==> src/rtl/id_ex_stage_pkg.sv <==
// Shared definitions for the ID/EX stage: datapath widths, ALU opcode
// encodings and the registered ID/EX slot layout.
package id_ex_stage_pkg;

    localparam int XLEN = 32;
    localparam int RA_W = 5;
    localparam int OP_W = 6;

    // ALU opcode encodings shared with the execute stage.
    localparam logic [OP_W-1:0] ADD_OP  = 6'h01;
    localparam logic [OP_W-1:0] SUB_OP  = 6'h02;
    localparam logic [OP_W-1:0] AND_OP  = 6'h03;
    localparam logic [OP_W-1:0] OR_OP   = 6'h04;
    localparam logic [OP_W-1:0] XOR_OP  = 6'h05;
    localparam logic [OP_W-1:0] SLL_OP  = 6'h06;
    localparam logic [OP_W-1:0] SRL_OP  = 6'h07;
    localparam logic [OP_W-1:0] SRA_OP  = 6'h08;
    localparam logic [OP_W-1:0] SLT_OP  = 6'h09;
    localparam logic [OP_W-1:0] SLTU_OP = 6'h0A;

    // Everything the EX slot remembers about one instruction.
    typedef struct packed {
        logic            valid;
        logic [XLEN-1:0] pc;
        logic [XLEN-1:0] rs1_data;
        logic [XLEN-1:0] rs2_data;
        logic [XLEN-1:0] imm;
        logic [RA_W-1:0] rs1;
        logic [RA_W-1:0] rs2;
        logic [RA_W-1:0] rd;
        logic [OP_W-1:0] op;
        logic            use_imm;
        logic            use_pc;
        logic            mem_rd;
        logic            mem_wr;
        logic            reg_wr;
    } id_ex_t;

    // Turn a slot into a bubble: invalid and no side effects. Data fields are
    // left alone because nothing downstream looks at them in a bubble.
    function automatic id_ex_t kill_slot(input id_ex_t s);
        id_ex_t r;
        r        = s;
        r.valid  = 1'b0;
        r.mem_rd = 1'b0;
        r.mem_wr = 1'b0;
        r.reg_wr = 1'b0;
        return r;
    endfunction

endpackage

==> src/rtl/id_ex_stage_fwd_mux.sv <==
// Operand bypass mux: picks the youngest in-flight result for one source
// register, falling back to register-file data. x0 is never bypassed.
module fwd_mux
    import id_ex_stage_pkg::*;
(
    input  logic [RA_W-1:0] rs_i,
    input  logic [XLEN-1:0] rf_data_i,
    input  logic            exmem_reg_wr_i,
    input  logic [RA_W-1:0] exmem_rd_i,
    input  logic [XLEN-1:0] exmem_res_i,
    input  logic            memwb_reg_wr_i,
    input  logic [RA_W-1:0] memwb_rd_i,
    input  logic [XLEN-1:0] memwb_res_i,
    output logic [XLEN-1:0] fwd_o
);

    // EX/MEM is younger than MEM/WB, so it wins when both match.
    always_comb begin
        fwd_o = rf_data_i;
        if (exmem_reg_wr_i && (exmem_rd_i != '0) && (exmem_rd_i == rs_i)) begin
            fwd_o = exmem_res_i;
        end else if (memwb_reg_wr_i && (memwb_rd_i != '0) && (memwb_rd_i == rs_i)) begin
            fwd_o = memwb_res_i;
        end
    end

endmodule

==> src/rtl/id_ex_stage.sv <==
// ID/EX pipeline register feeding the ALU. Captures decode fields, inserts a
// bubble on load-use hazards, and forwards/selects operands on the EX side.
module id_ex_stage
    import id_ex_stage_pkg::*;
(
    input  logic            clk_i,
    input  logic            rst_n_i,
    input  logic            stall_i,
    input  logic            flush_i,
    input  logic            id_valid_i,
    input  logic [XLEN-1:0] id_pc_i,
    input  logic [XLEN-1:0] id_rs1_data_i,
    input  logic [XLEN-1:0] id_rs2_data_i,
    input  logic [RA_W-1:0] id_rs1_i,
    input  logic [RA_W-1:0] id_rs2_i,
    input  logic [RA_W-1:0] id_rd_i,
    input  logic [XLEN-1:0] id_imm_i,
    input  logic [OP_W-1:0] id_op_i,
    input  logic            id_use_imm_i,
    input  logic            id_use_pc_i,
    input  logic            id_mem_rd_i,
    input  logic            id_mem_wr_i,
    input  logic            id_reg_wr_i,
    input  logic            exmem_reg_wr_i,
    input  logic [RA_W-1:0] exmem_rd_i,
    input  logic [XLEN-1:0] exmem_res_i,
    input  logic            memwb_reg_wr_i,
    input  logic [RA_W-1:0] memwb_rd_i,
    input  logic [XLEN-1:0] memwb_res_i,
    output logic            hazard_o,
    output logic            ex_valid_o,
    output logic [XLEN-1:0] opr_a_o,
    output logic [XLEN-1:0] opr_b_o,
    output logic [OP_W-1:0] op_o,
    output logic [XLEN-1:0] store_data_o,
    output logic [RA_W-1:0] ex_rd_o,
    output logic            ex_mem_rd_o,
    output logic            ex_mem_wr_o,
    output logic            ex_reg_wr_o,
    output logic [XLEN-1:0] ex_pc_o
);

    id_ex_t          ex_d;
    id_ex_t          ex_q;
    logic [XLEN-1:0] fwd_rs1;
    logic [XLEN-1:0] fwd_rs2;

    // Load in EX whose destination is read by the instruction in ID. rs2 is
    // compared even for I-type; the occasional false stall is harmless.
    always_comb begin
        hazard_o = ex_q.valid && ex_q.mem_rd && (ex_q.rd != '0) && id_valid_i &&
                   ((ex_q.rd == id_rs1_i) || (ex_q.rd == id_rs2_i));
    end

    // Next slot contents: flush, then stall, then hazard bubble, then capture.
    always_comb begin
        // NOTE: the hold default covers every path, so no latch is inferred.
        ex_d = ex_q;
        if (flush_i) begin
            ex_d = kill_slot(ex_q);
        end else if (stall_i) begin
            ex_d = ex_q;
        end else if (hazard_o) begin
            ex_d = kill_slot(ex_q);
        end else begin
            ex_d.valid    = id_valid_i;
            ex_d.pc       = id_pc_i;
            ex_d.rs1_data = id_rs1_data_i;
            ex_d.rs2_data = id_rs2_data_i;
            ex_d.imm      = id_imm_i;
            ex_d.rs1      = id_rs1_i;
            ex_d.rs2      = id_rs2_i;
            ex_d.rd       = id_rd_i;
            ex_d.op       = id_op_i;
            ex_d.use_imm  = id_use_imm_i;
            ex_d.use_pc   = id_use_pc_i;
            ex_d.mem_rd   = id_mem_rd_i & id_valid_i;
            ex_d.mem_wr   = id_mem_wr_i & id_valid_i;
            ex_d.reg_wr   = id_reg_wr_i & id_valid_i;
        end
    end

    // ID/EX slot register with asynchronous clear.
    always_ff @(posedge clk_i or negedge rst_n_i) begin
        // NOTE: non-blocking assignment keeps every flop sampling pre-edge values.
        if (!rst_n_i) begin
            ex_q <= '0;
        end else begin
            ex_q <= ex_d;
        end
    end

    fwd_mux u_fwd_rs1 (
        .rs_i           (ex_q.rs1),
        .rf_data_i      (ex_q.rs1_data),
        .exmem_reg_wr_i (exmem_reg_wr_i),
        .exmem_rd_i     (exmem_rd_i),
        .exmem_res_i    (exmem_res_i),
        .memwb_reg_wr_i (memwb_reg_wr_i),
        .memwb_rd_i     (memwb_rd_i),
        .memwb_res_i    (memwb_res_i),
        .fwd_o          (fwd_rs1)
    );

    fwd_mux u_fwd_rs2 (
        .rs_i           (ex_q.rs2),
        .rf_data_i      (ex_q.rs2_data),
        .exmem_reg_wr_i (exmem_reg_wr_i),
        .exmem_rd_i     (exmem_rd_i),
        .exmem_res_i    (exmem_res_i),
        .memwb_reg_wr_i (memwb_reg_wr_i),
        .memwb_rd_i     (memwb_rd_i),
        .memwb_res_i    (memwb_res_i),
        .fwd_o          (fwd_rs2)
    );

    // ALU-ready outputs; control bits are gated so a bubble has no effect.
    always_comb begin
        ex_valid_o   = ex_q.valid;
        opr_a_o      = ex_q.use_pc  ? ex_q.pc  : fwd_rs1;
        opr_b_o      = ex_q.use_imm ? ex_q.imm : fwd_rs2;
        store_data_o = fwd_rs2;
        op_o         = ex_q.op;
        ex_rd_o      = ex_q.rd;
        ex_pc_o      = ex_q.pc;
        ex_mem_rd_o  = ex_q.mem_rd & ex_q.valid;
        ex_mem_wr_o  = ex_q.mem_wr & ex_q.valid;
        ex_reg_wr_o  = ex_q.reg_wr & ex_q.valid;
    end

endmodule

==> config.mk <==
export PLATFORM = ihp-sg13g2
export DESIGN_NAME = id_ex_stage
export DESIGN_NICKNAME = d
export VERILOG_FILES = /design/src/rtl/id_ex_stage_pkg.sv /design/src/rtl/id_ex_stage_fwd_mux.sv /design/src/rtl/id_ex_stage.sv
export SDC_FILE = /design/constraint.sdc
export NUM_CORES = 1
export LEC_CHECK = 0
export ABC_AREA = 1
export BUFFER_PORTS_ARGS = -buffer_cell sg13g2_buf_4
export CAP_MARGIN = 20
export CORE_MARGIN = 20
export CORE_UTILIZATION = 50
export CTS_BUF_LIST = sg13g2_buf_8
export DETAILED_ROUTE_END_ITERATION = 6
export GPL_ROUTABILITY_DRIVEN = 0
export PLACE_DENSITY = 0.76
export SLEW_MARGIN = 20
export SYNTH_ARGS = -nofsm -noshare
export SYNTH_HDL_FRONTEND = slang
export SYNTH_SLANG_ARGS = --single-unit
==> constraint.sdc <==
create_clock -name clk_i -period 2.4 [get_ports clk_i]
set_input_delay 0.36 -clock clk_i [delete_from_list [all_inputs] [get_ports clk_i]]
set_output_delay 0.36 -clock clk_i [all_outputs]
set_load 0.02 [all_outputs]
==> results of run 1 <==
-- report_power, final --
group	internal [mW]	switching (mW)	total, mW
sequential	3.85	0.159	4.01
clock	1.50	0.807	2.31
combinational	0.844	0.898	1.74
total	6.20	1.86	8.06
-- critical path, delay by kind of cell, from the launching register on --
| family | cells | cell delay [ns] |
|---|---|---|
| AND/OR/NAND/NOR | 7 | 0.75 |
| buffers and inverters | 3 | 0.44 |
| flip-flops | 1 | 0.24 |
| XOR/XNOR | 1 | 0.12 |
-- Yosys cell counts (all sizes together) --
library cell / instances
buf: 126
nor4: 1
xnor2: 16
nand3: 164
dfrbpq: 155
o21ai: 151
and2: 33
nand2b: 32
nand2: 393
inv: 159
nand4: 4
nor3: 4
nor2: 75
a21oi: 6
xor2: 12
nor2b: 3
-- worst paths after layout --
check                                   from  slack [ns]  cells past startpoint           to
setup / recovery                    ex_q[24]        0.20                     11   opr_a_o[4]
hold / removal             id_rs1_data_i[21]        0.23                      3    ex_q[111]
setup reg to reg                  ex_rd_o[4]        0.72                     14     ex_q[53]
hold reg to reg                     ex_q[26]        0.29                      2     ex_q[26]
max in group asynchronous            rst_n_i        1.39                      4  ex_pc_o[21]
min in group asynchronous            rst_n_i        0.27                      1     ex_q[65]
-- cells by family (layout without fill, tap and decap cells) --
kind of cell | Yosys count | count (layout) | share of synthesized area
buf+inv | 285 | 745 | 0.151
flops | 155 | 155 | 0.425
compound gates | 157 | 157 | 0.0801
xor+xnor | 28 | 28 | 0.0228
simple gates | 709 | 709 | 0.321
-- metrics by stage --
| step | util | instances | worst slack, ns | power, mW | hold slack [ns] |
|---|---|---|---|---|---|
| floorplan | - | 1334 | 0.849 | 4.90 | 0.264 |
| CTS | 0.682 | 1792 | 0.175 | 8.09 | 0.208 |
| global placement | 0.648 | 1738 | 0.327 | 5.75 | 0.277 |
| detailed placement | 0.648 | 1738 | 0.308 | 5.78 | 0.282 |
| global route | 0.683 | 1794 | 0.0251 | 8.37 | 0.198 |
| finish | 0.683 | 1794 | 0.197 | 8.06 | 0.227 |
-- state kept, by name, summed over array words and instances (netlist names) --
signal      flops
ex_q          111
ex_pc_o        32
op_o            6
ex_rd_o         5
ex_valid_o      1
-- timing repair --
item,in CTS,in global routing
setup endpoints to repair,0,2
gates resized for setup,0,1
setup buffers,0,2
-- layout make-up --
cell class	instances	area (um2)
flip-flops and latches	155	7590
clock inverters	5	27.2
fillers	1798	11100
repair buffers	532	6650
clock buffers	49	1160
multi-input cells	894	7560
inverters	159	867
-- metal layers --
metal | vias to the layer above | routed length [um]
Metal5 | - | 45
Metal4 | 8 | 2400
Metal3 | 255 | 23300
Metal2 | 4528 | 25200
Metal1 | 5162 | -
==> summary.md, run 1 <==
| Metric | Value |
|---|---|
| Gate Count Post-Synth | 1334 |
| Initial antenna violation count | 0 |
| Share of layout cells above drive strength 1 | 0.267 |
| Metal3 Track Usage GR | 0.208 |
| Drt via density | between 5 and 6 |
| Peak VDD IR | 0.00770 V |
| Max-cap violations | 0 |
| Ports | 379 |
| Post-cts hold buffer count | 0 |
| Slowest stage delay, CP | 0.27 ns |
| Slowest cell on crit path | nor3_2 |
| Vias in the first global route | 10200 |
| Most frequent cells in the layout | 379 x buf_4, 359 x nand2_1, 164 x nand3_1, 163 x inv_1, 155 x dfrbpq_1 |
| Unique cell type count in the Yosys netlist | 25 |
| Fmax | 454 MHz |
| Worst-case clock buffer depth | 3 |
| Status | complete, but fails checks |
| Area Growth Syn to Fin | 33.6% |
| Placed inst area | ~0.023 mm2 |
| Final setup violation count | 0 |
| Slew @ Worst Pin | 0.341 ns |
| Die Area | 0.0524 mm2 |
| Pwr Density | ~340 mW/mm2 |
| Crit path DAT | 1.84 ns |
| Worst-Skew Late Latency | 0.30 ns |
| Layout Nets | around 2000 |
| Port Buffers | about 380 |
| GRT Residual Overflow | 0 |
| Die height | 229 um |
| Busiest grt layer | Metal2 |
| # diodes | 0 |
| FP Rows | 49 |
| DR DRC count | 0 |
| Synth Warn # | 1 |
| Wire per inst | ~28 um |
| Top cell type's share of synthesized area | 0.425 |
| Most area-hungry cell type in the Yosys netlist | dfrbpq_1 |
| Drt total wl | about 50000 um |
| Req. time, crit path | 2.04 ns |
| Pins over their fanout limit | 1 |
| Overall routing resource usage | 0.127 |
| Fin. max-slew vios | 0 |
| Slew margin rel. | 0.864 |
| Initial DRC count | 614 |
| Metal2 usage | 0.302 |
| Worst hold path type | in2reg |
| Crit. End Element | output port |
| Global-route wire length before repair | 74100 um |
| Die W | 229 um |
| CP Cell Sequence | xnor2_1 -> nand2_1 -> nor3_2 -> nand2_2 -> buf_1 -> buf_1 -> nand2_1 -> nand3_1 -> nand2_1 -> nand2_1 -> buf_4 |
| Vias | 9953 |
| Clock sinks | about 160 |
| CTS clk-pin slew, worst paths | 0.03 ns |
| Post-Syn Area per Cell | ~13 um2 |
| Sequential area share after synthesis | 0.425 |
| Starting Density | 0.511 |
| N_taps | 0 |
| Clock Tree Root | buf_8 |
| CP max FO | 8 |
| GRT Metal4 Usage | 0.00809 |
| Startpoint Class | flop |
| Top post-synthesis cells by area | dfrbpq_1 43%, nand2_1 15%, nand3_1 8.3%, o21ai_1 7.7%, inv_1 4.8% |
| Failing checks | fanout limit |
| Post-Layout Inst Area | 0.0239 mm2 |
| Seq cells post-synth | roughly 160 |
| Largest net degree at the start of global routing | 17 |
| Fin. Hold Viols | 0 |
| Htree depth | 5 |
| CP Class | reg2out |
| Antenna-violating nets left | 0 |
| Unrepaired setup endpoints after global routing | false |
| Tmin final | 2.20 ns |
| CTS tree | done |
| Setup TNS | 0 ns |
| TritonCTS Buffers | 49 |
| Setup Skew | 0.00454 ns |
| Syn nets | 1569 |
| Mapped cell area | roughly 0.018 mm2 |
| Pre-Repair DR Iteration Count | 4 |
| Lkg Pwr | 881 nW |
| Cell repeated most along the worst path | nand2_1 |
| Post-DP HPWL | 43600 um |
| Core Area | around 0.035 mm2 |
| Commonest non-fill, non-tap cell in the layout | buf_4 |
| Final period util | 0.918 |
No activity file was read; power rests on OpenSTA's default activity.
==> run 2, diff against run 1 <==
- clock period: 2.4 -> 2.48 ns (I/O delays scaled with it)
==> run 2 against run 1 <==
  * The flow still finishes with violations (fanout limit)
  * Non-clock buffer count down 6
  * Register-to-register slack barely moved
  * Clock skew up 0.0044 ns
  * Die area is the same
  * Via count fell by 0.66%
  * Wire length is 1.7% lower
  * Total power shrank 3.4%
  * Sequential cell count stayed put
  * Worst setup slack got worse by 0.0097 ns
  * Sequential power shrank 3%
  * Combinational power down 3%
==> summary.md, run 2 (synthesis gave the netlist of run 1 again) <==
| Metric | Value |
|---|---|
| Pwr Density | ~330 mW/mm2 |
| Starting Density | 0.511 |
| Max-cap violations | 0 |
| Fillers | 1826 |
| Routed wl Metal3 | 23000 um |
| Die W | 229 um |
| Worst hold path type | in2reg |
| Htree depth | 5 |
| Crit. End Element | output port |
| Sw frac | 0.230 |
| Fin. Hold Viols | 0 |
| DR DRC count | 0 |
| Peak VDD IR | 0.00871 V |
| Layout Cells excl Fill | 1788 |
| Slew margin rel. | 0.845 |
| P_sw | 1.79 mW |
| Comb pwr share | 0.217 |
| Initial DRC count | 421 |
| CP Class | reg2out |
| Final period util | 0.924 |
| Slew @ Worst Pin | 0.388 ns |
| Die Area | 0.0524 mm2 |
| Setup Skew | 0.00892 ns |
| CP Cell Sequence | xnor2_1 -> nand3_1 -> nor2b_2 -> buf_2 -> buf_1 -> buf_2 -> nand3_1 -> nand3_1 -> nand3_1 -> nand2_1 -> buf_4 |
| Die height | 229 um |
| Final Util | 0.681 |
| TritonCTS Buffers | slightly below 50 |
| Post-cts hold buffer count | 0 |
| Wire per inst | approximately 28 um |
| Pins over their fanout limit | 1 |
| Sequential fraction of design power | 0.498 |
| # diodes | 0 |
| Setup TNS | 0 ns |
| Req. time, crit path | 2.11 ns |
| Slowest stage delay, CP | 0.24 ns |
| Crit path DAT | 1.92 ns |
| Post-DP HPWL | around 43000 um |
| Clock Tree Root | buf_8 |
| Status | complete, but fails checks |
| CTS clk-pin slew, worst paths | 0.03 ns |
| Core Area | ~0.035 mm2 |
| Area Growth Syn to Fin | 33.3% |
| Vias in the first global route | 10200 |
| Fmax | 436 MHz |
| Slowest cell on crit path | dfrbpq_1 |
| Drt via density | 5.53 |
| Clock sinks | 155 |
| GRT Residual Overflow | 0 |
| Pre-Repair DR Iteration Count | 5 |
| Final setup violation count | 0 |
| Worst-case clock buffer depth | 3 |
| Antenna-violating nets left | 0 |
| Share of layout cells above drive strength 1 | 0.266 |
| Max reg flops | between 100 and 150 |
| Vias | 9887 |
| Ports | 379 |
| Cell repeated most along the worst path | nand3_1 |
| CP max FO | 8 |
| Port Buffers | 378 |
| Post-placement setup slack | 0.238 ns |
| Largest net degree at the start of global routing | 17 |
| Worst-Skew Late Latency | around 0.3 ns |
| Clk network pwr share | 0.285 |
| Fin. max-slew vios | 0 |
| Tmin final | 2.29 ns |
| Initial antenna violation count | 0 |
| Unrepaired setup endpoints after global routing | false |
| Metal4 routed WL | approximately 1900 um |
| Layout Nets | 2020 |
| Post-Layout Inst Area | 0.0238 mm2 |
| N_taps | 0 |
| Lkg Pwr | between 800 and 900 nW |
| Internal Power | 5.99 mW |
| WL Metal2 | 25200 um |
| Failing checks | fanout limit |
| Final worst setup slack | roughly 0.19 ns |
| Drt total wl | 50100 um |
| Placed Cells incl. Taps | 1734 |
| FP Rows | roughly 50 |
| Overall routing resource usage | 0.124 |
| Placed inst area | 0.0226 mm2 |
| Top reg by flops | ex_q |
| Global-route wire length before repair | ~73000 um |
| CTS tree | done |
| Most frequent cells in the layout | 380 x buf_4, 359 x nand2_1, 164 x nand3_1, 163 x inv_1, 155 x dfrbpq_1 |
| Commonest non-fill, non-tap cell in the layout | buf_4 |
| Startpoint Class | flop |
## run 2: stage by stage
step	hold slack (ns)	power (mW)
after floorplan	0.264	4.74
after global placement	0.278	5.55
after detailed placement	0.282	5.58
after CTS	0.217	7.81
after global routing	0.213	8.07
final	0.238	7.79
## run 2: critical path: cells and delay by family (launching register included)
family / cells / cell delay (ns)
flops: 1 / 0.24
buf+inv: 4 / 0.62
xor+xnor: 1 / 0.12
simple gates: 6 / 0.62
## run 2: path summary, 6_finish.rpt
path,from,slack [ns],cells after the start,endpoint
max in group asynchronous,rst_n_i,1.42,4,ex_pc_o[1]
min reg2reg,ex_q[44],0.29,2,ex_q[44]
min in group asynchronous,rst_n_i,0.49,2,ex_q[91]
max reg2reg,ex_rd_o[4],0.72,13,ex_q[50]
max,ex_q[20],0.19,11,opr_b_o[3]
min,id_rs2_data_i[27],0.24,3,ex_q[85]
## run 2: layer usage
layer	up-vias	track usage	part of all wire
Metal5	-	0	0
Metal4	0	0.00750	0.037
Metal3	201	0.204	0.46
Metal2	4532	0.296	0.50
Metal1	5154	-	-
## run 2: power by group through the flow
stage / clock network [mW] / registers [mW] / logic, mW
3_3_place_gp: 0 / 3.90 / 1.66
3_5_place_dp: 0 / 3.90 / 1.68
4_1_cts: 2.24 / 3.88 / 1.69
5_1_grt: 2.34 / 3.91 / 1.82
2_1_floorplan: 0 / 3.84 / 0.900
6_report: 2.22 / 3.88 / 1.69
## run 2: layout make-up
type / instances / area (um2) / area share
Clock inverter: 5 / 27.2 / 0.00114
Timing Repair Buffer: 526 / 6590 / 0.277
Sequential cell: 155 / 7590 / 0.319
Clock buffer: 49 / 1160 / 0.0486
Inverter: 159 / 867 / 0.0364
Multi-Input combinational cell: 894 / 7560 / 0.318
## run 2: repair_timing
action,4_1_cts,5_1_grt
setup endpoints to repair,0,7
setup buffers,0,0
gates resized for setup,0,2
==> run 3, diff against run 2 <==
- ABC_AREA: 1 -> unset
- PLACE_DENSITY: 0.76 -> 0.77
- clock period: 2.48 -> 2.2 ns (I/O delays scaled with it)
==> run 3 against run 2 <==
  * The flow still finishes with violations (fanout limit)
  * Combinational power grew 33%
  * Core utilization grew 2.8 points
  * Clock power grew 13%
  * Sequential power grew 15%
  * Synthesized area shrank 5.9%
  * Register-to-register slack lost 0.15 ns
  * Sequential share of layout area grew 1.1 points
  * Total power grew 18%
  * Sequential cell count is the same
  * Via count shrank 14%
  * Critical path depth shrank 2
  * Die area shrank 4.9%
  * Critical endpoint is now opr_b_o[23]
  * Largest power group unchanged
==> summary.md, run 3 <==
| Metric | Value |
|---|---|
| Max reg flops | 111 |
| Pins over their fanout limit | 1 |
| Drt via density | 6.18 |
| Status | complete, but fails checks |
| Hold Path End | ex_q[2] |
| Max-cap violations | 0 |
| Tmin final | 2.08 ns |
| Top post-synthesis cells by area | dfrbpq_1 45%, mux2_1 20%, a221oi_1 5.6%, inv_1 4.3%, o21ai_1 3.7% |
| Starting Density | 0.517 |
| GRT Metal4 Usage | 0.00210 |
| Worst-Skew Late Latency | 0.31 ns |
| Wire per inst | 35.7 um |
| Die W | 223 um |
| Overall routing resource usage | 0.128 |
| Clk network pwr share | 0.273 |
| Setup Skew | 0.0132 ns |
| Initial antenna violation count | 0 |
| Most common cell in the netlist | mux2_1 |
| Post-Syn Area per Cell | 18.4 um2 |
| Drt total wl | 48900 um |
| CP Class | reg2out |
| Fin. max-slew vios | 0 |
| Syn nets | 1150 |
| Port Buffers | 378 |
| N_taps | 0 |
| Sw frac | 0.234 |
| Post-Layout Inst Area | roughly 0.023 mm2 |
| Reg2reg end | ex_q[92] |
| Vias | 8456 |
| Final setup violation count | 0 |
| Core Area | 0.0325 mm2 |
| Sequential area share after synthesis | 0.452 |
| Gate Count Post-Synth | around 920 |
| CP max FO | 8 |
| Peak VDD IR | between 0.007 and 0.008 V |
| CTS tree | done |
| GRT Residual Overflow | 0 |
| Synth Warn # | 1 |
| Area Growth Syn to Fin | 37.2% |
| Ports | roughly 380 |
| Slew @ Worst Pin | 0.314 ns |
| Sequential fraction of design power | 0.483 |
| Worst-case clock buffer depth | 3 |
| Htree depth | 5 |
| Main synth FF type | dfrbpq_1 |
| Antenna-violating nets left | 0 |
| Die height | 223 um |
| Startpoint Class | flop |
| Internal Power | 7.06 mW |
| Worst hold path type | in2reg |
| Fmax | 481 MHz |
| Lkg Pwr | ~810 nW |
| Most area-hungry cell type in the Yosys netlist | dfrbpq_1 |
| Hold_ws | 0.202 ns |
| Unique cell type count in the Yosys netlist | 28 |
| P_sw | 2.15 mW |
| Vias in the first global route | roughly 9000 |
| Crit path DAT | around 1.8 ns |
| Seq cells post-synth | 155 |
| Clock sinks | about 160 |
| Comb pwr share | 0.244 |
| Most frequent cells in the layout | 389 x buf_4, 183 x mux2_1, 153 x dfrbpq_1, 137 x inv_1, 92 x buf_1 |
| Layout Nets | 1600 |
| Top reg by flops | ex_q |
| Final period util | 0.946 |
| Mapped cell area | roughly 0.017 mm2 |
| Min-delay src | id_mem_rd_i |
| DR DRC count | 0 |
| Hold path cells | 3 |
| Crit. End Element | output port |
| Fillers | 1446 |
| Final Util | 0.709 |
| Req. time, crit path | approximately 1.9 ns |
| Share of layout cells above drive strength 1 | 0.352 |
| Register-to-Register Path Depth | 8 |
| Post-DP HPWL | 41000 um |
| Pwr Density | 400 mW/mm2 |
| Initial DRC count | 566 |
| Busiest grt layer | Metal2 |
| Fin. Hold Viols | 0 |
| Worst R2R Start | ex_rd_o[4] |
| Commonest non-fill, non-tap cell in the layout | buf_4 |
| Reg-to-reg setup timing slack | 0.57 ns |
| Synth top cells by count | 183 x mux2_1, 155 x dfrbpq_1, 132 x inv_1, 72 x buf_1, 69 x o21ai_1 |
| Clock Tree Root | buf_8 |
| # diodes | 0 |
| Die Area | around 0.05 mm2 |
| Placed inst area | 0.0217 mm2 |
| Metal2 usage | 0.299 |
| CTS clk-pin slew, worst paths | 0.03 ns |
| Metal3 Track Usage GR | 0.217 |
| Pre-Repair DR Iteration Count | 5 |
| Failing checks | fanout limit |
| Largest net degree at the start of global routing | 17 |
| FP Rows | 47 |
| Top cell type's share of synthesized area | 0.452 |
| TritonCTS Buffers | 49 |
| Global-route wire length before repair | 70700 um |
| Slew margin rel. | 0.875 |
run 3: changes by cell type after synthesis, sizes merged, moves of 28 or more:
cell    before  now
a221oi       0   65
mux2         0  183
nor3         4   67
o21ai      151   69
nand2b      32    3
nor2        75    5
nand2      393   36
and2        33    5
nand3      164    2
run 3: timing repair:
item,4_1_cts,5_1_grt
setup endpoints to repair,9,71
hold buffers,0,0
setup buffers,0,6
resized for setup,2,19
pin swaps,0,16
run 3: metrics by stage:
stage | total power [mW] | setup WS [ns] | TNS, ns | std cells
after global routing | 9.54 | -0.000146 | -0.000146 | 1368
after detailed placement | 6.69 | 0.0460 | 0 | 1308
after CTS | 9.21 | 0.00616 | 0 | 1362
final | 9.21 | 0.120 | 0 | 1368
after global placement | 6.66 | 0.102 | 0 | 1308
after floorplan | 5.59 | 0.554 | 0 | 915
run 3: layout make-up:
type / instances / area, um2 / area share
inverters: 132 / 719 / 0.0312
clock buffers: 49 / 1160 / 0.0501
repair buffers: 512 / 6670 / 0.289
multi-input cells: 515 / 6880 / 0.299
clock inverters: 5 / 27.2 / 0.00118
flip-flops and latches: 155 / 7600 / 0.330
run 3: power by group through the flow:
stage          clock, mW  combinational (mW)  sequential, mW
2_1_floorplan          0                1.20            4.39
3_3_place_gp           0                2.19            4.47
3_5_place_dp           0                2.21            4.47
4_1_cts             2.53                2.23            4.45
5_1_grt             2.67                2.38            4.49
6_report            2.51                2.25            4.45
run 3: metal layers:
metal | wire length [um] | part of all wire | up-vias
Metal1 | - | - | 4162
Metal2 | 23400 | 0.48 | 4008
Metal3 | 23400 | 0.48 | 280
Metal4 | 1880 | 0.038 | 6
Metal5 | 227 | 0.0046 | -
run 3: cells by family after synthesis:
logic type	count (synthesis)	synth area share
buf+inv	245	0.139
mux	183	0.198
compound gates	168	0.112
flops	155	0.452
simple gates	135	0.0741
xor+xnor	29	0.0251
run 3: worst max path at each step:
stage                  startpoint     endpoint  slack [ns]
floorplan           memwb_rd_i[4]  opr_a_o[10]        0.55
global placement    exmem_rd_i[2]  opr_a_o[15]        0.10
detailed placement  exmem_rd_i[2]  opr_a_o[15]        0.05
CTS                      ex_q[19]  opr_b_o[28]       0.006
global route             ex_q[21]  opr_a_o[24]     -0.0001
finish                   ex_q[17]  opr_b_o[23]        0.12
run 3: worst max-delay path, stage by stage (launching register included):
cell and delay (ns):
dfrbpq_2 0.20, xor2_1 0.12, nor4_2 0.18, nand3_1 0.14, buf_8 0.12, buf_2 0.11
buf_4 0.10, a221oi_1 0.23, o21ai_1 0.13, buf_4 0.11
